===== src/rtl/if_stage.sv =====
// if_stage: instruction fetch with PC, IF/ID register, stall, redirect/flush and halt-on-marker.
module if_stage #(
  parameter logic [31:0] RESET_PC  = 32'h0000_0000,
  parameter logic [31:0] HALT_WORD = 32'hDEAD_BEEF,
  parameter logic [31:0] NOP_WORD  = 32'h0000_0013
) (
  input  logic        clk,
  input  logic        rst,
  output logic [31:0] imem_raddr,
  input  logic [31:0] imem_rdata,
  input  logic        stall,
  input  logic        redirect_valid,
  input  logic [31:0] redirect_pc,
  output logic        id_valid,
  output logic [31:0] id_pc,
  output logic [31:0] id_instr,
  output logic [31:0] id_pc_plus4,
  output logic        halted,
  output logic        misalign_err,
  output logic [31:0] fetch_count
);
  typedef enum logic {RUN, HALT} state_t;
  state_t      state_q, state_d;
  logic [31:0] pc_q, pc_d, id_pc_q, id_pc_d, id_instr_q, id_instr_d;
  logic [31:0] id_pc_plus4_q, id_pc_plus4_d, fetch_count_q, fetch_count_d;
  logic        id_valid_q, id_valid_d, halted_q, halted_d, misalign_q, misalign_d;
  logic [31:0] pc_plus4;
  assign pc_plus4 = pc_q + 32'd4;
  always_comb begin
    state_d       = state_q;
    pc_d          = pc_q;
    id_valid_d    = id_valid_q;
    id_pc_d       = id_pc_q;
    id_instr_d    = id_instr_q;
    id_pc_plus4_d = id_pc_plus4_q;
    halted_d      = halted_q;
    misalign_d    = misalign_q;
    fetch_count_d = fetch_count_q;
    if (state_q == HALT) begin
      id_valid_d = 1'b0;
    end else if (redirect_valid) begin
      // redirect wins over stall and discards whatever is being fetched, including the marker
      pc_d       = {redirect_pc[31:2], 2'b00};
      id_valid_d = 1'b0;
      id_instr_d = NOP_WORD;
      misalign_d = misalign_q | (|redirect_pc[1:0]);
    end else if (!stall) begin
      if (imem_rdata == HALT_WORD) begin
        state_d    = HALT;
        halted_d   = 1'b1;
        id_valid_d = 1'b0;
        id_instr_d = NOP_WORD;
      end else begin
        pc_d          = pc_plus4;
        id_valid_d    = 1'b1;
        id_pc_d       = pc_q;
        id_instr_d    = imem_rdata;
        id_pc_plus4_d = pc_plus4;
        fetch_count_d = fetch_count_q + 32'd1;
      end
    end
  end
  always_ff @(posedge clk) begin
    if (rst) begin
      state_q       <= RUN;
      pc_q          <= RESET_PC;
      id_valid_q    <= 1'b0;
      id_pc_q       <= '0;
      id_instr_q    <= NOP_WORD;
      id_pc_plus4_q <= '0;
      halted_q      <= 1'b0;
      misalign_q    <= 1'b0;
      fetch_count_q <= '0;
    end else begin
      state_q       <= state_d;
      pc_q          <= pc_d;
      id_valid_q    <= id_valid_d;
      id_pc_q       <= id_pc_d;
      id_instr_q    <= id_instr_d;
      id_pc_plus4_q <= id_pc_plus4_d;
      halted_q      <= halted_d;
      misalign_q    <= misalign_d;
      fetch_count_q <= fetch_count_d;
    end
  end
  assign imem_raddr   = pc_q;
  assign id_valid     = id_valid_q;
  assign id_pc        = id_pc_q;
  assign id_instr     = id_instr_q;
  assign id_pc_plus4  = id_pc_plus4_q;
  assign halted       = halted_q;
  assign misalign_err = misalign_q;
  assign fetch_count  = fetch_count_q;
endmodule

===== config.mk =====
export PLATFORM = asap7
export DESIGN_NAME = if_stage
export DESIGN_NICKNAME = d
export VERILOG_FILES = /design/src/rtl/if_stage.sv
export SDC_FILE = /design/constraint.sdc
export NUM_CORES = 1
export LEC_CHECK = 0
export BUFFER_PORTS_ARGS = -buffer_cell BUFx3_ASAP7_75t_R
export CAP_MARGIN = 15
export CELL_PAD_IN_SITES_DETAIL_PLACEMENT = 1
export CELL_PAD_IN_SITES_GLOBAL_PLACEMENT = 1
export CORE_MARGIN = 1.2
export CORE_UTILIZATION = 30
export CORNER = TC
export DETAILED_ROUTE_END_ITERATION = 7
export PLACE_DENSITY = 0.73
export SLEW_MARGIN = 20
export SYNTH_ARGS = -nofsm -noshare
export SYNTH_HDL_FRONTEND = slang
export SYNTH_SLANG_ARGS = --single-unit

===== constraint.sdc =====
# times in ps, capacitances in fF
create_clock -name clk -period 480 [get_ports clk]
set_input_delay 48 -clock clk [delete_from_list [all_inputs] [get_ports clk]]
set_output_delay 48 -clock clk [all_outputs]
set_load 1 [all_outputs]

===== asap7_excerpts/config.mk =====
# Excerpt of asap7/config.mk
# A value set with ?= is a default, which the design's own settings replace.
export DONT_USE_CELLS          = *x1p*_ASAP7* *xp*_ASAP7*
export DONT_USE_CELLS          += SDF* ICG*
export IO_PLACER_H             ?= M4
export IO_PLACER_V             ?= M5
export MIN_ROUTING_LAYER       ?= M2
export MIN_CLK_ROUTING_LAYER   ?= M4
export MAX_ROUTING_LAYER       ?= M7

===== asap7_excerpts/tech.lef =====
# Excerpt of asap7/lef/asap7_tech_1x_201209.lef
LAYER M1
  TYPE ROUTING ;
  DIRECTION VERTICAL ;
  PITCH 0.036 ;
  WIDTH 0.018 ;
END M1
LAYER M2
  TYPE ROUTING ;
  DIRECTION HORIZONTAL ;
  WIDTH 0.018 ;
  PITCH 0.045 0.036 ;
END M2
LAYER M3
  TYPE ROUTING ;
  DIRECTION VERTICAL ;
  PITCH 0.036 ;
  WIDTH 0.018 ;
END M3
LAYER M4
  TYPE ROUTING ;
  DIRECTION HORIZONTAL ;
  PITCH 0.048 ;
  WIDTH 0.024 ;
END M4
LAYER M5
  TYPE ROUTING ;
  DIRECTION VERTICAL ;
  PITCH 0.048 ;
  WIDTH 0.024 ;
END M5
LAYER M6
  TYPE ROUTING ;
  DIRECTION HORIZONTAL ;
  PITCH 0.064 ;
  WIDTH 0.032 ;
END M6
LAYER M7
  TYPE ROUTING ;
  DIRECTION VERTICAL ;
  PITCH 0.064 ;
  WIDTH 0.032 ;
  TYPE ROUTING ;
  DIRECTION VERTICAL ;
END M7
# Excerpt of asap7/lef/asap7sc7p5t_28_R_1x_220121a.lef
SITE asap7sc7p5t
  CLASS CORE ;
  SIZE 0.054 BY 0.270 ;
END asap7sc7p5t

===== asap7_excerpts/setRC.tcl =====
# Excerpt of asap7/setRC.tcl
# Resistance in kohm and capacitance in fF, per um of wire. Final timing uses extracted values instead.
set_layer_rc -layer M2 -resistance 4.62311E-02 -capacitance 1.84542E-01
set_layer_rc -layer M3 -resistance 3.63251E-02 -capacitance 1.53955E-01
set_layer_rc -layer M4 -resistance 2.03083E-02 -capacitance 1.89434E-01
set_layer_rc -layer M5 -resistance 1.93005E-02 -capacitance 1.71593E-01
set_layer_rc -layer M6 -resistance 1.18619E-02 -capacitance 1.76146E-01
set_layer_rc -layer M7 -resistance 1.25311E-02 -capacitance 1.47030E-01
set_wire_rc -signal -resistance 3.23151E-02 -capacitance 1.73323E-01
set_wire_rc -clock -resistance 5.13971E-02 -capacitance 1.44549E-01

===== asap7_excerpts/cells.lib =====
/* Parts of the Liberty data used for synthesis and timing (excerpt, values as in the source).
   Cells: for some kinds of gate, the type with the most instances after synthesis of run 1. Some
   cells of the worst setup path after synthesis of run 1 are included. Some of that path's arcs
   have their delay table, in full. The other tables are samples, cut to their first index points.
   All files have the units and conditions of the first. Everything else is left out. */
/* asap7/lib/NLDM/asap7sc7p5t_INVBUF_RVT_TT_nldm_220122.lib.gz */
library (asap7sc7p5t_INVBUF_RVT_TT_nldm_211120) {
  delay_model : table_lookup;
  capacitive_load_unit (1,ff);
  leakage_power_unit : "1pW";
  time_unit : "1ps";
  voltage_unit : "1V";
  input_threshold_pct_fall : 50;
  input_threshold_pct_rise : 50;
  nom_temperature : 25;
  nom_voltage : 0.7;
  output_threshold_pct_fall : 50;
  output_threshold_pct_rise : 50;
  slew_lower_threshold_pct_fall : 10;
  slew_lower_threshold_pct_rise : 10;
  slew_upper_threshold_pct_fall : 90;
  slew_upper_threshold_pct_rise : 90;
  operating_conditions (PVT_0P7V_25C) {
    process : 1;
    temperature : 25;
    voltage : 0.7;
  }
  power_lut_template (power_template_7x7_x1) {
    variable_1 : input_transition_time;
    variable_2 : total_output_net_capacitance;
  }
  cell (BUFx2_ASAP7_75t_R) {
    area : 0.0729;
    leakage_power () {
      value : 136.426;
    }
    pin (Y) {
      direction : output;
      function : "A";
    }
    pin (A) {
      direction : input;
      capacitance : 0.534279;
    }
  }
  cell (INVx1_ASAP7_75t_R) {
    area : 0.04374;
    leakage_power () {
      value : 51.1588;
    }
    pin (Y) {
      direction : output;
      function : "!A";
      internal_power () {
        related_pin : "A";
        rise_power (power_template_7x7_x1) {
          index_1 ("5, 10");
          index_2 ("0.72, 1.44, 2.88");
          values ( \
            "0.121576, 0.124757, 0.126906", \
            "0.116237, 0.119238, 0.120157" \
          );
        }
      }
    }
    pin (A) {
      direction : input;
      capacitance : 0.619928;
    }
  }
}
/* asap7/lib/NLDM/asap7sc7p5t_OA_RVT_TT_nldm_211120.lib.gz */
library (asap7sc7p5t_OA_RVT_TT_nldm_211120) {
  lu_table_template (delay_template_7x7_x1) {
    variable_1 : input_net_transition;
    variable_2 : total_output_net_capacitance;
  }
  cell (OAI21x1_ASAP7_75t_R) {
    area : 0.11664;
    pin (Y) {
      direction : output;
      function : "(!A1 * !A2) + (!B)";
      timing () {
        related_pin : "A2";
        timing_sense : negative_unate;
        timing_type : combinational;
        cell_rise (delay_template_7x7_x1) {
          index_1 ("5, 10, 20, 40, 80, 160, 320");
          index_2 ("0.72, 1.44, 2.88, 5.76, 11.52, 23.04, 46.08");
          values ( \
            "10.3322, 13.1683, 18.7966, 29.9517, 52.2451, 96.7766, 185.788", \
            "11.6909, 14.5349, 20.1832, 31.3675, 53.6559, 98.1501, 187.188", \
            "14.1583, 17.2087, 22.8561, 34.0502, 56.3046, 100.952, 189.98", \
            "17.7709, 21.4119, 27.9083, 39.3948, 61.8334, 106.403, 195.057", \
            "22.9054, 27.3503, 35.5232, 49.1045, 72.5953, 117.166, 206.036", \
            "29.9966, 36.0839, 46.4939, 63.1631, 91.4179, 138.746, 228.205", \
            "40.5997, 48.6266, 61.9226, 83.4973, 119.041, 175.968, 270.975" \
          );
        }
      }
    }
    pin (A1) {
      direction : input;
      capacitance : 1.1124;
    }
    pin (A2) {
      direction : input;
      capacitance : 0.952497;
    }
    pin (B) {
      direction : input;
      capacitance : 1.25069;
    }
  }
}
/* asap7/lib/NLDM/asap7sc7p5t_SEQ_RVT_TT_nldm_220123.lib */
library (asap7sc7p5t_SEQ_RVT_TT_nldm_220123) {
  power_lut_template (passive_power_template_7x1) {
    variable_1 : input_transition_time;
  }
  cell (DFFHQNx1_ASAP7_75t_R) {
    area : 0.2916;
    leakage_power () {
      value : 229.737;
    }
    pin (QN) {
      direction : output;
      function : "IQN";
    }
    pin (CLK) {
      direction : input;
      capacitance : 0.474736;
      internal_power () {
        when : "(!D * !QN)";
        fall_power (passive_power_template_7x1) {
          index_1 ("5, 10, 20");
          values ( \
            "0.573837, 0.570405, 0.564506" \
          );
        }
      }
    }
    pin (D) {
      direction : input;
      capacitance : 0.558822;
    }
    ff (IQN,IQNN) {
      clocked_on : "CLK";
      next_state : "!D";
    }
  }
}
/* asap7/lib/NLDM/asap7sc7p5t_SIMPLE_RVT_TT_nldm_211120.lib.gz */
library (asap7sc7p5t_SIMPLE_RVT_TT_nldm_211120) {
  lu_table_template (delay_template_7x7_x1) {
    variable_1 : input_net_transition;
    variable_2 : total_output_net_capacitance;
  }
  cell (OR2x2_ASAP7_75t_R) {
    area : 0.08748;
    pin (Y) {
      direction : output;
      function : "(A) + (B)";
      timing () {
        related_pin : "B";
        timing_sense : positive_unate;
        timing_type : combinational;
        cell_fall (delay_template_7x7_x1) {
          index_1 ("5, 10, 20, 40, 80, 160, 320");
          index_2 ("1.44, 2.88, 5.76, 11.52, 23.04, 46.08, 92.16");
          values ( \
            "22.7402, 26.1801, 31.8515, 41.8772, 60.9155, 98.477, 173.418", \
            "24.0987, 27.5225, 33.2169, 43.2571, 62.3079, 99.8879, 174.817", \
            "27.3217, 30.7461, 36.4453, 46.491, 65.5452, 103.114, 178.033", \
            "33.2661, 36.7419, 42.4701, 52.54, 71.5134, 109.112, 184.046", \
            "41.655, 45.286, 51.1951, 61.4608, 80.6826, 118.15, 193.069", \
            "53.1033, 57.0376, 63.2255, 73.6393, 92.5639, 130.781, 205.428", \
            "68.0405, 72.4828, 79.3239, 90.0236, 109.318, 146.76, 221.716" \
          );
        }
      }
    }
    pin (A) {
      direction : input;
      capacitance : 0.506717;
    }
    pin (B) {
      direction : input;
      capacitance : 0.520764;
    }
  }
  cell (OR3x1_ASAP7_75t_R) {
    area : 0.08748;
    leakage_power () {
      value : 98.7865;
    }
    pin (Y) {
      direction : output;
      function : "(A) + (B) + (C)";
    }
    pin (A) {
      direction : input;
      capacitance : 0.591509;
    }
    pin (B) {
      direction : input;
      capacitance : 0.553062;
    }
    pin (C) {
      direction : input;
      capacitance : 0.553348;
    }
  }
}

Yosys cells after proc, flatten, opt, wreduce, memory -nomap -nowiden
Cells that the tools add are included. W data, S select, Z words.

Add/sub/neg operators: 2. Mux-type cells: 11. Equal/unequal tests: 3. Reductions and logical operators: 7. Bitwise gates (word level): 5.

Operator list (count): $mux W32 (6); $add A32 B1 Y32 const B (1); $add A32 B3 Y32 const B (1); $eq A32 B32 Y1 const B (1); $reduce_and A4 Y1 (2); $mux W1 (5); $not A1 Y1 (4); $reduce_and A2 Y1 (2); $reduce_and A3 Y1 (1); $reduce_or A3 Y1 (1); $ne A2 B1 Y1 const B (1); $ne A2 B2 Y1 const B (1); $reduce_or A2 Y1 (1); $or A1 B1 Y1 (1).

Word-level logic and storage cells: 37. Bits of input ports: 68. Bits in registers: 164. Output and inout port bits: 163.

Depth between registers and ports, before layout
Gate-level depths: netlist of run 1.

Word-level depth: 5. Depth in mapped cells: 9. Mapped depth without buffers: 7.

Least setup slack after synthesis of run 1
Ideal clock, no wire load.

Path kind: register to register. Start: register fetch_count_q[5] (netlist: fetch_count[5]). End: register fetch_count_q[25] (netlist: fetch_count[25]). Slack: 80.4 ps. Data required time: 459.8 ps. Library setup time: 20.2 ps. Period minus slack after synthesis: 399.6 ps. Buffers on the path: 1. Cell stages (with the launch flop): 9. Arrival: 379.5 ps. Cell sequence: DFFHQNx1 OR5x1 OR3x1 OR4x1 OR2x2 OR5x1 BUFx6f OAI21x1 AND3x2.

Cells in the longest elaborated chain, start to end: 1.

Ends and longest elaborated chain: start, declared (RTL line 25) `logic [31:0] id_pc_plus4_q, id_pc_plus4_d, fetch_count_q, fetch_count_d;`; start signal, assigned (RTL line 83) `fetch_count_q <= fetch_count_d;`; $add A32 B1 Y32 (RTL line 59) `fetch_count_d = fetch_count_q + 32'd1;`.

No other way between the ends. A chain may end at the register's enable or synchronous reset.

Worst setup path in the final report of run 1
Start: register fetch_count_q[2] (netlist: fetch_count[2]). End: register fetch_count_q[26] (netlist: fetch_count[26]).

Same word-level chain as after synthesis.

The excerpt's cells in the synthesized netlist of run 1
Instances and area: INVx1 (count 172, area 7.523 sq um); DFFHQNx1 (count 158, area 46.073 sq um); OR3x1 (count 81, area 7.086 sq um); BUFx2 (count 71, area 5.176 sq um); OAI21x1 (count 22, area 2.566 sq um); OR2x2 (count 16, area 1.400 sq um); other types (27) (count 428, area 45.562 sq um); all cells (count 948, area 115.386 sq um).

Worst setup path after synthesis of run 1, arc by arc
Ideal clock, no wire load.

Path kind: register to register. Launch clock arrival: 0.0 ps.

Arc by arc: DFFHQNx1 (pins CLK->QN, edge in and out rise->fall, slew at the input 0.0 ps, load capacitance 2.85 fF, cell delay 57.0 ps); OR5x1 (pins D->Y, edge in and out fall->fall, slew at the input 34.7 ps, load capacitance 3.86 fF, cell delay 66.3 ps); OR3x1 (pins A->Y, edge in and out fall->fall, slew at the input 37.9 ps, load capacitance 2.70 fF, cell delay 43.4 ps); OR4x1 (pins D->Y, edge in and out fall->fall, slew at the input 25.4 ps, load capacitance 3.04 fF, cell delay 51.7 ps); OR2x2 (pins B->Y, edge in and out fall->fall, slew at the input 30.0 ps, load capacitance 1.59 fF, cell delay 30.6 ps); OR5x1 (pins D->Y, edge in and out fall->fall, slew at the input 12.4 ps, load capacitance 3.44 fF, cell delay 60.4 ps); BUFx6f (pins A->Y, edge in and out fall->fall, slew at the input 35.2 ps, load capacitance 7.53 fF, cell delay 29.3 ps); OAI21x1 (pins A2->Y, edge in and out fall->rise, slew at the input 14.0 ps, load capacitance 0.58 fF, cell delay 12.1 ps); AND3x2 (pins C->Y, edge in and out rise->rise, slew at the input 19.0 ps, load capacitance 0.56 fF, cell delay 28.5 ps).

Arrival: 379.5 ps. Data required time: 459.8 ps. Slack: 80.4 ps.

==> qor_table.md, run 1 <==
| Parameter | Value |
|---|---|
| Achievable clock frequency | 2298 MHz |
| Synthesized instance count | 948 |
| Biggest area contributors in the synthesized netlist | DFFHQNx1_ASAP7_75t_R (40%), INVx1_ASAP7_75t_R (6.5%), OA211x2_ASAP7_75t_R (6.5%) |
| Final Max Slew Viols | 0 |
| Kind of launch point of the worst setup path | flop |
| Post-synthesis register bit count | 158 |
| Per-instance average area after synthesis | 0.1217 sq um |
| Final hold viol count | 0 |
| Total Die Area | 484.5 sq um |
| Final Total Pwr | 1016 uW |
| Number of design-rule violations left by the first detailed-router iteration | 171 |
| Max-cap violations | 0 |
| Horiz. Die Dim | 22.01 um |
| Nets@finish | 1256 |
| First-pass iteration count of the detailed router | 3 |
| Num CTS Buffers | 17 |
| Routability congestion estimate from global placement | 0.5404 |
| Overflow left after global routing | 0 |
| Critical path data arrival time | 514 ps |
| Cell Pwr Density | 6963 nW/um^2 |
| Number of fillers in the final layout | 2306 |
| CTS tree | built |
| Count of distinct cell types in the synthesized netlist | 33 |
| Fraction of final layout cells sized beyond drive strength 1 | 0.4180 |
| LEAKAGE | 0.1424 uW |
| Die Height | 22.01 um |
| Floorplan core area | 380.0 sq um |
| Post-CTS setup buffers | 0 |
| Area of combinational cells with multiple inputs | 56.42 sq um |
| Peak ir drop on the vdd network | 0.001963 V |
| Crit Path Class | flop to flop |
| Period minus WS final | 435.1 ps |
| Critical path capture point type | flop |
| Wire length of the first global-routing pass | 5135 um |
| Leading cell type in the layout, fill and taps excluded | BUFx3_ASAP7_75t_R |
| Worst Hold Path Cells | 4 |
| Largest driver fanout on the critical path | 14 |
| Number of top-level pins | 231 |
| Residual DRC | 0 |
| Clock-pin slew of the registers on the worst-case setup and hold paths | 17 ps |
| Area overhead of the layout relative to synthesis | 26.47% |
| Final routed wire length divided by cell count | 2.548 um |
| HP Class | input port to flop |
| Clock Path Buffers | 2 |
| Critical Path RT | 559 ps |
| Syn. warnings | 1 |
| Vias in the first global route | 9074 |
| Detail Route Antenna Nets | 0 |
| Post-CTS Resized | 0 |
| Post-layout util | 0.3840 |
| CTS Hold Bufs | 47 |
| # port buffers | 224 |
| Mean number of vias per cell | 7.128 |
| Initial standard-cell utilization of the core | 0.3036 |
| Fin crit share | 0.9065 |
| Number of H-tree levels | 4 |
| Seq. cell area | 46.07 sq um |
| Placement row count | 72 |
| Clock skew | 6.184 ps |
| Estimated wirelength of the detail-placed design | 2441 um |
| Num Clock Sinks | 158 |
| Routed via count | 9587 |
| Dominant cell type by area after synthesis | DFFHQNx1_ASAP7_75t_R |
| Worst-Margin Slew | 213.4 ps |
| Global Route Usage Sum | 0.08413 |
| Sequential cell area fraction in the yosys report | 0.3993 |
| Antenna Diode Count | 0 |
| Most used cells in the layout excluding fill and tap cells | BUFx3_ASAP7_75t_R (237), INVx1_ASAP7_75t_R (171), DFFHQNx1_ASAP7_75t_R (158) |
| Status | complete, no violations |
| Number of cells on the worst reg-to-reg path | 7 |
| RSZ-0062 raised after global routing | false |
| Pin count of the biggest net entering global routing | 69 |
| Total Neg Setup Slack | 0 ps |
| Portion of synthesized cell area occupied by the leading cell type | 0.3993 |
| Post-synthesis cell area | 115.4 sq um |
| Clock insertion delay at the later pin of the skew report | 87 ps |
| WL final | 3427 um |
| CTS root buf | BUFx4_ASAP7_75t_R |
| Number of setup violations in the final report | 0 |
| Slew headroom | 0.3330 |
## where the power goes
part / leakage (uW) / switching (uW) / internal (uW)
clock: 0.0103 / 156 / 293
sequential: 0.0352 / 11.6 / 411
combinational: 0.0969 / 67.7 / 75.9
## worst max-delay path, stage by stage (launching register included)
cell and delay [ps]:
DFFHQNx1_ASAP7_75t_R 70, OR5x1_ASAP7_75t_R 66, OR3x1_ASAP7_75t_R 47, OR4x1_ASAP7_75t_R 53, OR2x2_ASAP7_75t_R 32, OR5x1_ASAP7_75t_R 91
OR4x1_ASAP7_75t_R 49, AND3x1_ASAP7_75t_R 18
## cells in the mapped netlist
cell                  instances
AND2x2_ASAP7_75t_R           56
AND3x1_ASAP7_75t_R           31
AND3x2_ASAP7_75t_R            5
AND4x1_ASAP7_75t_R           10
AND5x1_ASAP7_75t_R            5
AO21x1_ASAP7_75t_R           47
AO221x1_ASAP7_75t_R           2
AO22x1_ASAP7_75t_R            5
AO31x2_ASAP7_75t_R            1
AO32x1_ASAP7_75t_R           33
AOI211x1_ASAP7_75t_R         14
AOI21x1_ASAP7_75t_R          14
AOI221x1_ASAP7_75t_R          1
AOI22x1_ASAP7_75t_R           3
BUFx2_ASAP7_75t_R            71
BUFx6f_ASAP7_75t_R            1
DFFHQNx1_ASAP7_75t_R        158
INVx1_ASAP7_75t_R           172
NAND2x1_ASAP7_75t_R          39
NAND3x1_ASAP7_75t_R           1
NOR2x1_ASAP7_75t_R           22
NOR3x1_ASAP7_75t_R            3
OA211x2_ASAP7_75t_R          64
OA21x2_ASAP7_75t_R           21
OAI21x1_ASAP7_75t_R          22
OAI22x1_ASAP7_75t_R           2
OR2x2_ASAP7_75t_R            16
OR3x1_ASAP7_75t_R            81
OR4x1_ASAP7_75t_R            25
OR5x1_ASAP7_75t_R             4
TIELOx1_ASAP7_75t_R           1
XNOR2x2_ASAP7_75t_R          17
XOR2x2_ASAP7_75t_R            1
## flip-flops by register name, summed over array words and instances, names as in the netlist
name and count:
id_pc_plus4 30, id_instr 32, state_q 1, misalign_err 1
imem_raddr 30, halted 1, fetch_count 32, id_pc 30
id_valid 1
## routing by layer
metal  global-route usage  vias to the layer above  routed length [um]
M2                 0.1941                     5269                1394
M6                      0                        0                   0
M1                      -                     3692                   -
M7                      0                        -                   0
M3                 0.1600                      518                1563
M5                0.02320                        0                 118
M4                0.03466                      108                 350
## per-stage QoR
| step | instance area [sq um] | cells | worst slack, ps | hold WS (ps) |
|---|---|---|---|---|
| floorplan | 115.6 | 953 | 80.37 | 54.35 |
| global placement | 135.5 | 1264 | 56.76 | 58.68 |
| detailed placement | 135.5 | 1264 | 49.94 | 58.29 |
| CTS | 145.8 | 1343 | 45.45 | 0.7806 |
| global route | 145.9 | 1345 | 30.58 | 0.2531 |
| finish | 145.9 | 1345 | 44.88 | 4.816 |
## area by class of cell
cell class                      instances  share of cell area
Tie cell                                6            0.001798
Clock inverter                          1           0.0006994
Timing Repair Buffer                  288              0.1685
Multi-Input combinational cell        545              0.3867
Sequential cell                       158              0.3157
Tap cell                              144             0.02877
Inverter                              172             0.05175
Clock buffer                           31             0.04606
## logic make-up after synthesis
family | count (synthesis) | synth area share
AO/OA/AOI/OAI | 229 | 0.2282
AND/OR/NAND/NOR | 298 | 0.2358
other | 1 | 0.0003791
flip-flops | 158 | 0.3993
buffers and inverters | 244 | 0.1113
XOR/XNOR | 18 | 0.02502
## path summary, 6_finish.rpt
kind,end,slack (ps),start
max,fetch_count[26],45,fetch_count[2]
min,imem_raddr[13],5,redirect_pc[13]
max reg2reg,fetch_count[26],45,fetch_count[2]
min reg2reg,id_pc_plus4[10],58,id_pc_plus4[10]
No activity file was read; power rests on OpenSTA's default activity.
==> inputs of run 2 (changes only) <==
--- a/config.mk
+++ b/config.mk
@@ -5,6 +5,7 @@
 export SDC_FILE = /design/constraint.sdc
 export NUM_CORES = 1
 export LEC_CHECK = 0
+export ABC_AREA = 1
 export BUFFER_PORTS_ARGS = -buffer_cell BUFx3_ASAP7_75t_R
 export CAP_MARGIN = 15
 export CELL_PAD_IN_SITES_DETAIL_PLACEMENT = 1
@@ -13,7 +14,7 @@
 export CORE_UTILIZATION = 30
 export CORNER = TC
 export DETAILED_ROUTE_END_ITERATION = 7
-export PLACE_DENSITY = 0.73
+export PLACE_DENSITY = 0.72
 export SLEW_MARGIN = 20
 export SYNTH_ARGS = -nofsm -noshare
 export SYNTH_HDL_FRONTEND = slang
==> run 2 against run 1 <==
Effect of this change:
- total power rose by 1.5%
- flip-flop and latch count unchanged
- maximum frequency rose by 21%
- routed wire length rose by 10%
- first-iteration DRC count shrank 24%
- setup slack improved by 77 ps
- via count is 10% higher
- clock skew grew 2.0 ps
- synthesized cell count increased by 21%
- die area grew 15%
==> qor_table.md, run 2 <==
| Parameter | Value |
|---|---|
| Status | complete, no violations |
| Count of distinct cell types in the synthesized netlist | 31 |
| Combinational family with the most area after synthesis | simple AND/OR/NAND/NOR gates |
| Estimated wirelength of the detail-placed design | 2702 um |
| Kind of launch point of the worst setup path | flop |
| Number of cells in the finished layout apart from fillers | 1613 |
| CTS tree | built |
| Async set-or-reset flop fraction in the synthesized netlist | 0 |
| Commonest cells post-synth | INVx1_ASAP7_75t_R (198), DFFHQNx1_ASAP7_75t_R (158), NAND2x1_ASAP7_75t_R (116) |
| Post-synthesis register bit count | 158 |
| Total Die Area | 556.3 sq um |
| RSZ-0062 raised after global routing | false |
| Placement row count | 77 |
| Portion of synthesized cell area occupied by the leading cell type | 0.3421 |
| Number of setup violations in the final report | 0 |
| CTS root buf | BUFx4_ASAP7_75t_R |
| Critical Path RT | 556 ps |
| Global Route Usage Sum | 0.08266 |
| Critical path capture point type | flop |
| LEAKAGE | 0.1530 uW |
| Post-route worst setup slack | 121.6 ps |
| Cell Pwr Density | 6095 nW/um^2 |
| Most used cells in the layout excluding fill and tap cells | BUFx3_ASAP7_75t_R (234), INVx1_ASAP7_75t_R (197), DFFHQNx1_ASAP7_75t_R (158) |
| Hold slack | 8.898 ps |
| # port buffers | 224 |
| Per-instance average area after synthesis | 0.1171 sq um |
| Biggest area contributors in the synthesized netlist | DFFHQNx1_ASAP7_75t_R (34%), AOI21x1_ASAP7_75t_R (9.2%), NAND2x1_ASAP7_75t_R (7.5%) |
| Clock insertion delay at the later pin of the skew report | 94 ps |
| HP Class | input port to flop |
| Basic-gate share of the synthesized area counting and, or, nand and nor cells | 0.2797 |
| Dominant cell by count in the synthesized netlist | INVx1_ASAP7_75t_R |
| Routed via count | 10540 |
| Period minus WS final | 358.4 ps |
| Post-CTS Resized | 0 |
| Final Max Slew Viols | 0 |
| Overflow left after global routing | 0 |
| M3 Track Usage GR | 0.1591 |
| Num Clock Sinks | 158 |
| Sequential cell area fraction in the yosys report | 0.3421 |
| Syn. warnings | 1 |
| Post-synthesis cell area | 134.7 sq um |
| Final hold viol count | 0 |
| Critical path data arrival time | 435 ps |
| Vias in the first global route | 10430 |
| Nets@finish | 1514 |
| Wire length of the first global-routing pass | 5742 um |
| Synth Flop Type | DFFHQNx1_ASAP7_75t_R |
| CTS Hold Bufs | 87 |
| Horiz. Die Dim | 23.59 um |
| Pin count of the biggest net entering global routing | 98 |
| Most used routing layer in global routing | M2 |
| Number of H-tree levels | 4 |
| Floorplan core area | 439.0 sq um |
| Detail Route Antenna Nets | 0 |
| Antenna Diode Count | 0 |
| Area overhead of the layout relative to synthesis | 25.64% |
| Total Neg Setup Slack | 0 ps |
| Num CTS Buffers | 17 |
| Placed insts | 1480 |
| Fraction of final layout cells sized beyond drive strength 1 | 0.3612 |
| First-pass iteration count of the detailed router | 3 |
| Clock Path Buffers | 2 |
| Number of design-rule violations left by the first detailed-router iteration | 130 |
| Area share of xor/xnor cells in the synthesized design | 0.02739 |
| Crit Path Class | flop to flop |
| Initial standard-cell utilization of the core | 0.3068 |
| Residual DRC | 0 |
| Fin crit share | 0.7468 |
| Synthesized instance count | 1150 |
| Slew headroom | 0.2869 |
| Adder-cell share of the synthesized area | 0 |
| Largest driver fanout on the critical path | 50 |
| Die Height | 23.59 um |
| WL final | 3780 um |
| Dominant cell type by area after synthesis | DFFHQNx1_ASAP7_75t_R |
| Global-route M2 utilization | 0.1802 |
| Clock skew | 8.138 ps |
| Mean number of vias per cell | 6.537 |
| Worst-Margin Slew | 228.2 ps |
| Peak ir drop on the vdd network | 0.003156 V |
| Post-CTS setup buffers | 0 |
| Leading cell type in the layout, fill and taps excluded | BUFx3_ASAP7_75t_R |
| Setup WS pre-CTS | 107.9 ps |
| Achievable clock frequency | 2790 MHz |
| Post-layout util | 0.3855 |
| Routability congestion estimate from global placement | 0.5546 |
| Final routed wire length divided by cell count | 2.343 um |
| Clock-pin slew of the registers on the worst-case setup and hold paths | 20 ps |
| Number of top-level pins | 231 |
| Compound-Gate Fraction of Synth Area | 0.2461 |
| Max-cap violations | 0 |
| Global Route M4 Usage | 0.04041 |
==> run 2: cell types whose count changed after synthesis, sizes merged, moves of 51 or more <==
cell | previous run | this run
OA211 | 64 | 1
NOR2 | 22 | 113
NAND2 | 39 | 119
OR3 | 81 | 3
AO21 | 47 | 98
AOI21 | 14 | 106
==> run 2: layout make-up <==
class                           instances  area (sq um)
Timing Repair Buffer                  338         28.64
Multi-Input combinational cell        724         74.50
Fill cell                            2726         269.8
Tie cell                                6        0.2624
Clock inverter                          8        0.8894
Clock buffer                           24         5.468
Sequential cell                       158         46.07
Inverter                              201         8.879
Tap cell                              154         4.491
==> run 2: per-layer routing <==
| layer | vias to the layer above | routed length, um |
|---|---|---|
| M7 | - | 0 |
| M2 | 5693 | 1519 |
| M5 | 2 | 152 |
| M4 | 151 | 340 |
| M6 | 0 | 0 |
| M3 | 499 | 1767 |
| M1 | 4199 | - |
==> run 2: worst max-delay path, cell delays in order, from the launching register on <==
cell and delay [ps]:
DFFHQNx1_ASAP7_75t_R 70, AND3x1_ASAP7_75t_R 51, INVx1_ASAP7_75t_R 18, AOI21x1_ASAP7_75t_R 24
BUFx6f_ASAP7_75t_R 44, BUFx24_ASAP7_75t_R 48, NAND3x1_ASAP7_75t_R 21, AND2x2_ASAP7_75t_R 28
NOR2x2_ASAP7_75t_R 10
==> run 2: logic make-up (layout without fill, tap and decap cells) <==
family / count (synthesis) / in the layout
XOR/XNOR: 23 / 23
other: 1 / 6
AO/OA/AOI/OAI: 308 / 308
buffers and inverters: 267 / 571
AND/OR/NAND/NOR: 393 / 393
flip-flops: 158 / 158
==> run 2: final timing paths <==
kind                       start              end  slack, ps  cells past startpoint
setup / recovery         state_q  fetch_count[25]        122                      8
hold / removal    imem_rdata[27]     id_instr[27]          9                      4
hold reg to reg        id_pc[24]        id_pc[24]         52                      1
setup reg to reg         state_q  fetch_count[25]        122                      8
==> run 2: where the power goes <==
part	internal (uW)	leakage (uW)	switching, uW
combinational	92.4	0.109	90.7
sequential	414	0.0353	18.4
clock	248	0.00909	167
total	755	0.153	277
==> run 2: stage by stage <==
step | area, sq um | power, uW
global placement | 155.1 | 613.7
floorplan | 134.9 | 556.0
finish | 169.2 | 1031
global route | 169.2 | 1064
detailed placement | 155.1 | 614.7
CTS | 167.8 | 1037
==> inputs of run 3 (changes only) <==
--- a/config.mk
+++ b/config.mk
@@ -5,7 +5,7 @@
 export SDC_FILE = /design/constraint.sdc
 export NUM_CORES = 1
 export LEC_CHECK = 0
-export ABC_AREA = 1
+export ABC_AREA = 0
 export BUFFER_PORTS_ARGS = -buffer_cell BUFx3_ASAP7_75t_R
 export CAP_MARGIN = 15
 export CELL_PAD_IN_SITES_DETAIL_PLACEMENT = 1
@@ -14,7 +14,7 @@
 export CORE_UTILIZATION = 30
 export CORNER = TC
 export DETAILED_ROUTE_END_ITERATION = 7
-export PLACE_DENSITY = 0.72
+export PLACE_DENSITY = 0.75
 export SLEW_MARGIN = 20
 export SYNTH_ARGS = -nofsm -noshare
 export SYNTH_HDL_FRONTEND = slang
==> constraint.sdc (replaced) <==
# times in ps, capacitances in fF
create_clock -name clk -period 300 [get_ports clk]
set_input_delay 30 -clock clk [delete_from_list [all_inputs] [get_ports clk]]
set_output_delay 30 -clock clk [all_outputs]
set_load 1 [all_outputs]
==> run 3 against run 2 <==
Effect of this change:
- largest power group unchanged
- critical path type unchanged
- first-iteration DRC count up 35%
- die area down 13%
- routed wire length down 1.1%
- non-clock buffer count up 134
- the flow now finishes with violations (negative setup slack)
- sequential share of layout area up 0.97 points
- clock power up 57%
- largest cell class unchanged
==> qor_table.md, run 3 (synthesis results as in run 1) <==
| Parameter | Value |
|---|---|
| Status | finished, violations left |
| Violations in the final reports | negative setup slack |
| Number of H-tree levels | 4 |
| Fraction of final layout cells sized beyond drive strength 1 | 0.5054 |
| Critical R2R Launch | fetch_count[4] |
| Num Clock Sinks | 158 |
| Final hold viol count | 0 |
| Number of cells in the finished layout apart from fillers | 1529 |
| Clock-pin slew of the registers on the worst-case setup and hold paths | 18 ps |
| Antenna Diode Count | 0 |
| Critical path data arrival time | 439 ps |
| Die Height | 22.01 um |
| Num CTS Buffers | 17 |
| Number of design-rule violations left by the first detailed-router iteration | 176 |
| Crit Path Class | flop to flop |
| LEAKAGE | 0.1724 uW |
| Max-cap violations | 0 |
| Wire length of the first global-routing pass | 5570 um |
| WL final | 3737 um |
| Global Route Usage Sum | 0.09159 |
| CTS root buf | BUFx4_ASAP7_75t_R |
| Estimated wirelength of the detail-placed design | 2612 um |
| Achievable clock frequency | 2784 MHz |
| Fin crit share | 1.197 |
| RSZ-0062 raised after global routing | true |
| Vias in the first global route | 10160 |
| Slew headroom | 0.3840 |
| Leading cell type in the layout, fill and taps excluded | BUFx3_ASAP7_75t_R |
| Worst-Margin Slew | 197.1 ps |
| First-pass iteration count of the detailed router | 4 |
| Nets@finish | 1440 |
| Most used cells in the layout excluding fill and tap cells | BUFx3_ASAP7_75t_R (344), INVx1_ASAP7_75t_R (171), DFFHQNx1_ASAP7_75t_R (158) |
| Fin area | 163.4 sq um |
| Final Max Slew Viols | 0 |
| Hold slack | 3.753 ps |
| Largest driver fanout on the critical path | 14 |
| Kind of launch point of the worst setup path | flop |
| Overflow left after global routing | 0 |
| Residual DRC | 0 |
| Number of top-level pins | 231 |
| Setup WS pre-CTS | -52.38 ps |
| CTS tree | built |
| Clock insertion delay at the later pin of the skew report | 87 ps |
| Mean number of vias per cell | 6.874 |
| Critical path capture point type | flop |
| # port buffers | 224 |
| Pin count of the biggest net entering global routing | 51 |
| Placed cell area | 146.1 sq um |
| Total Die Area | 484.5 sq um |
| Critical Path RT | 380 ps |
| Placement row count | 72 |
| Worst setup startpoint | fetch_count[4] |
| Clock skew | 5.791 ps |
| Post-route worst setup slack | -59.15 ps |
| Horiz. Die Dim | 22.01 um |
| Clock Path Buffers | 2 |
| Initial standard-cell utilization of the core | 0.3036 |
| Detail Route Antenna Nets | 0 |
| HP Class | input port to flop |
| Routed via count | 10510 |
| Final routed wire length divided by cell count | 2.444 um |
| Startpoint of the tightest hold check path | redirect_pc[4] |
| Number of setup violations in the final report | 50 |
| Total Neg Setup Slack | -1279 ps |
| Peak ir drop on the vdd network | 0.003622 V |
| Cell Pwr Density | 9774 nW/um^2 |
| Floorplan core area | 380.0 sq um |
| Routability congestion estimate from global placement | 0.5470 |
| Area overhead of the layout relative to synthesis | 41.57% |
| Period minus WS final | 359.2 ps |
| Placed insts | 1373 |
[run 3: critical path, cell delays in order (launching register included)]
cell and delay, ps:
DFFHQNx1_ASAP7_75t_R 55, OR5x1_ASAP7_75t_R 53, OR3x1_ASAP7_75t_R 34, OR4x1_ASAP7_75t_R 46, OR2x2_ASAP7_75t_R 30, OR5x1_ASAP7_75t_R 50
BUFx6f_ASAP7_75t_R 27, OR4x1_ASAP7_75t_R 38, AND3x1_ASAP7_75t_R 18
[run 3: through the flow]
stage | total power, uW | utilization
5_1_grt | 1637 | 0.4299
3_3_place_gp | 939.0 | 0.3846
6_report | 1597 | 0.4299
3_5_place_dp | 940.4 | 0.3846
4_1_cts | 1605 | 0.4248
2_1_floorplan | 833.7 | -
[run 3: report_power, final]
group | switching, uW | internal, uW
logic | 127 | 151
clock network | 277 | 373
registers | 11.5 | 657
[run 3: path summary, 6_finish.rpt]
path,to,slack (ps),cells after the start
hold reg to reg,id_pc_plus4[4],58,1
setup reg to reg,fetch_count[26],-59,8
setup / recovery,fetch_count[26],-59,8
hold / removal,imem_raddr[4],4,5
[run 3: routing by layer]
metal | track usage | wire length, um
M6 | 0 | 0
M3 | 0.1929 | 1843
M2 | 0.1939 | 1410
M4 | 0.03402 | 370
M5 | 0.02304 | 113
M7 | 0 | 0
[run 3: final cells by class]
cell class | count | area [sq um]
clock buffers | 22 | 5.001
tie cells | 6 | 0.2624
inverters | 172 | 7.552
multi-input cells | 545 | 57.58
well taps | 144 | 4.199
flip-flops and latches | 158 | 46.07
repair buffers | 472 | 41.25
clock inverters | 10 | 1.443
fillers | 2509 | 216.7
[run 3: repair_timing]
item | 4_1_cts | 5_1_grt
pin swaps | 24 | 19
setup endpoints to repair | 49 | 53
gates resized for setup | 10 | 20
hold endpoints to repair | 62 | 1
setup buffers | 9 | 16
hold buffers | 102 | 1
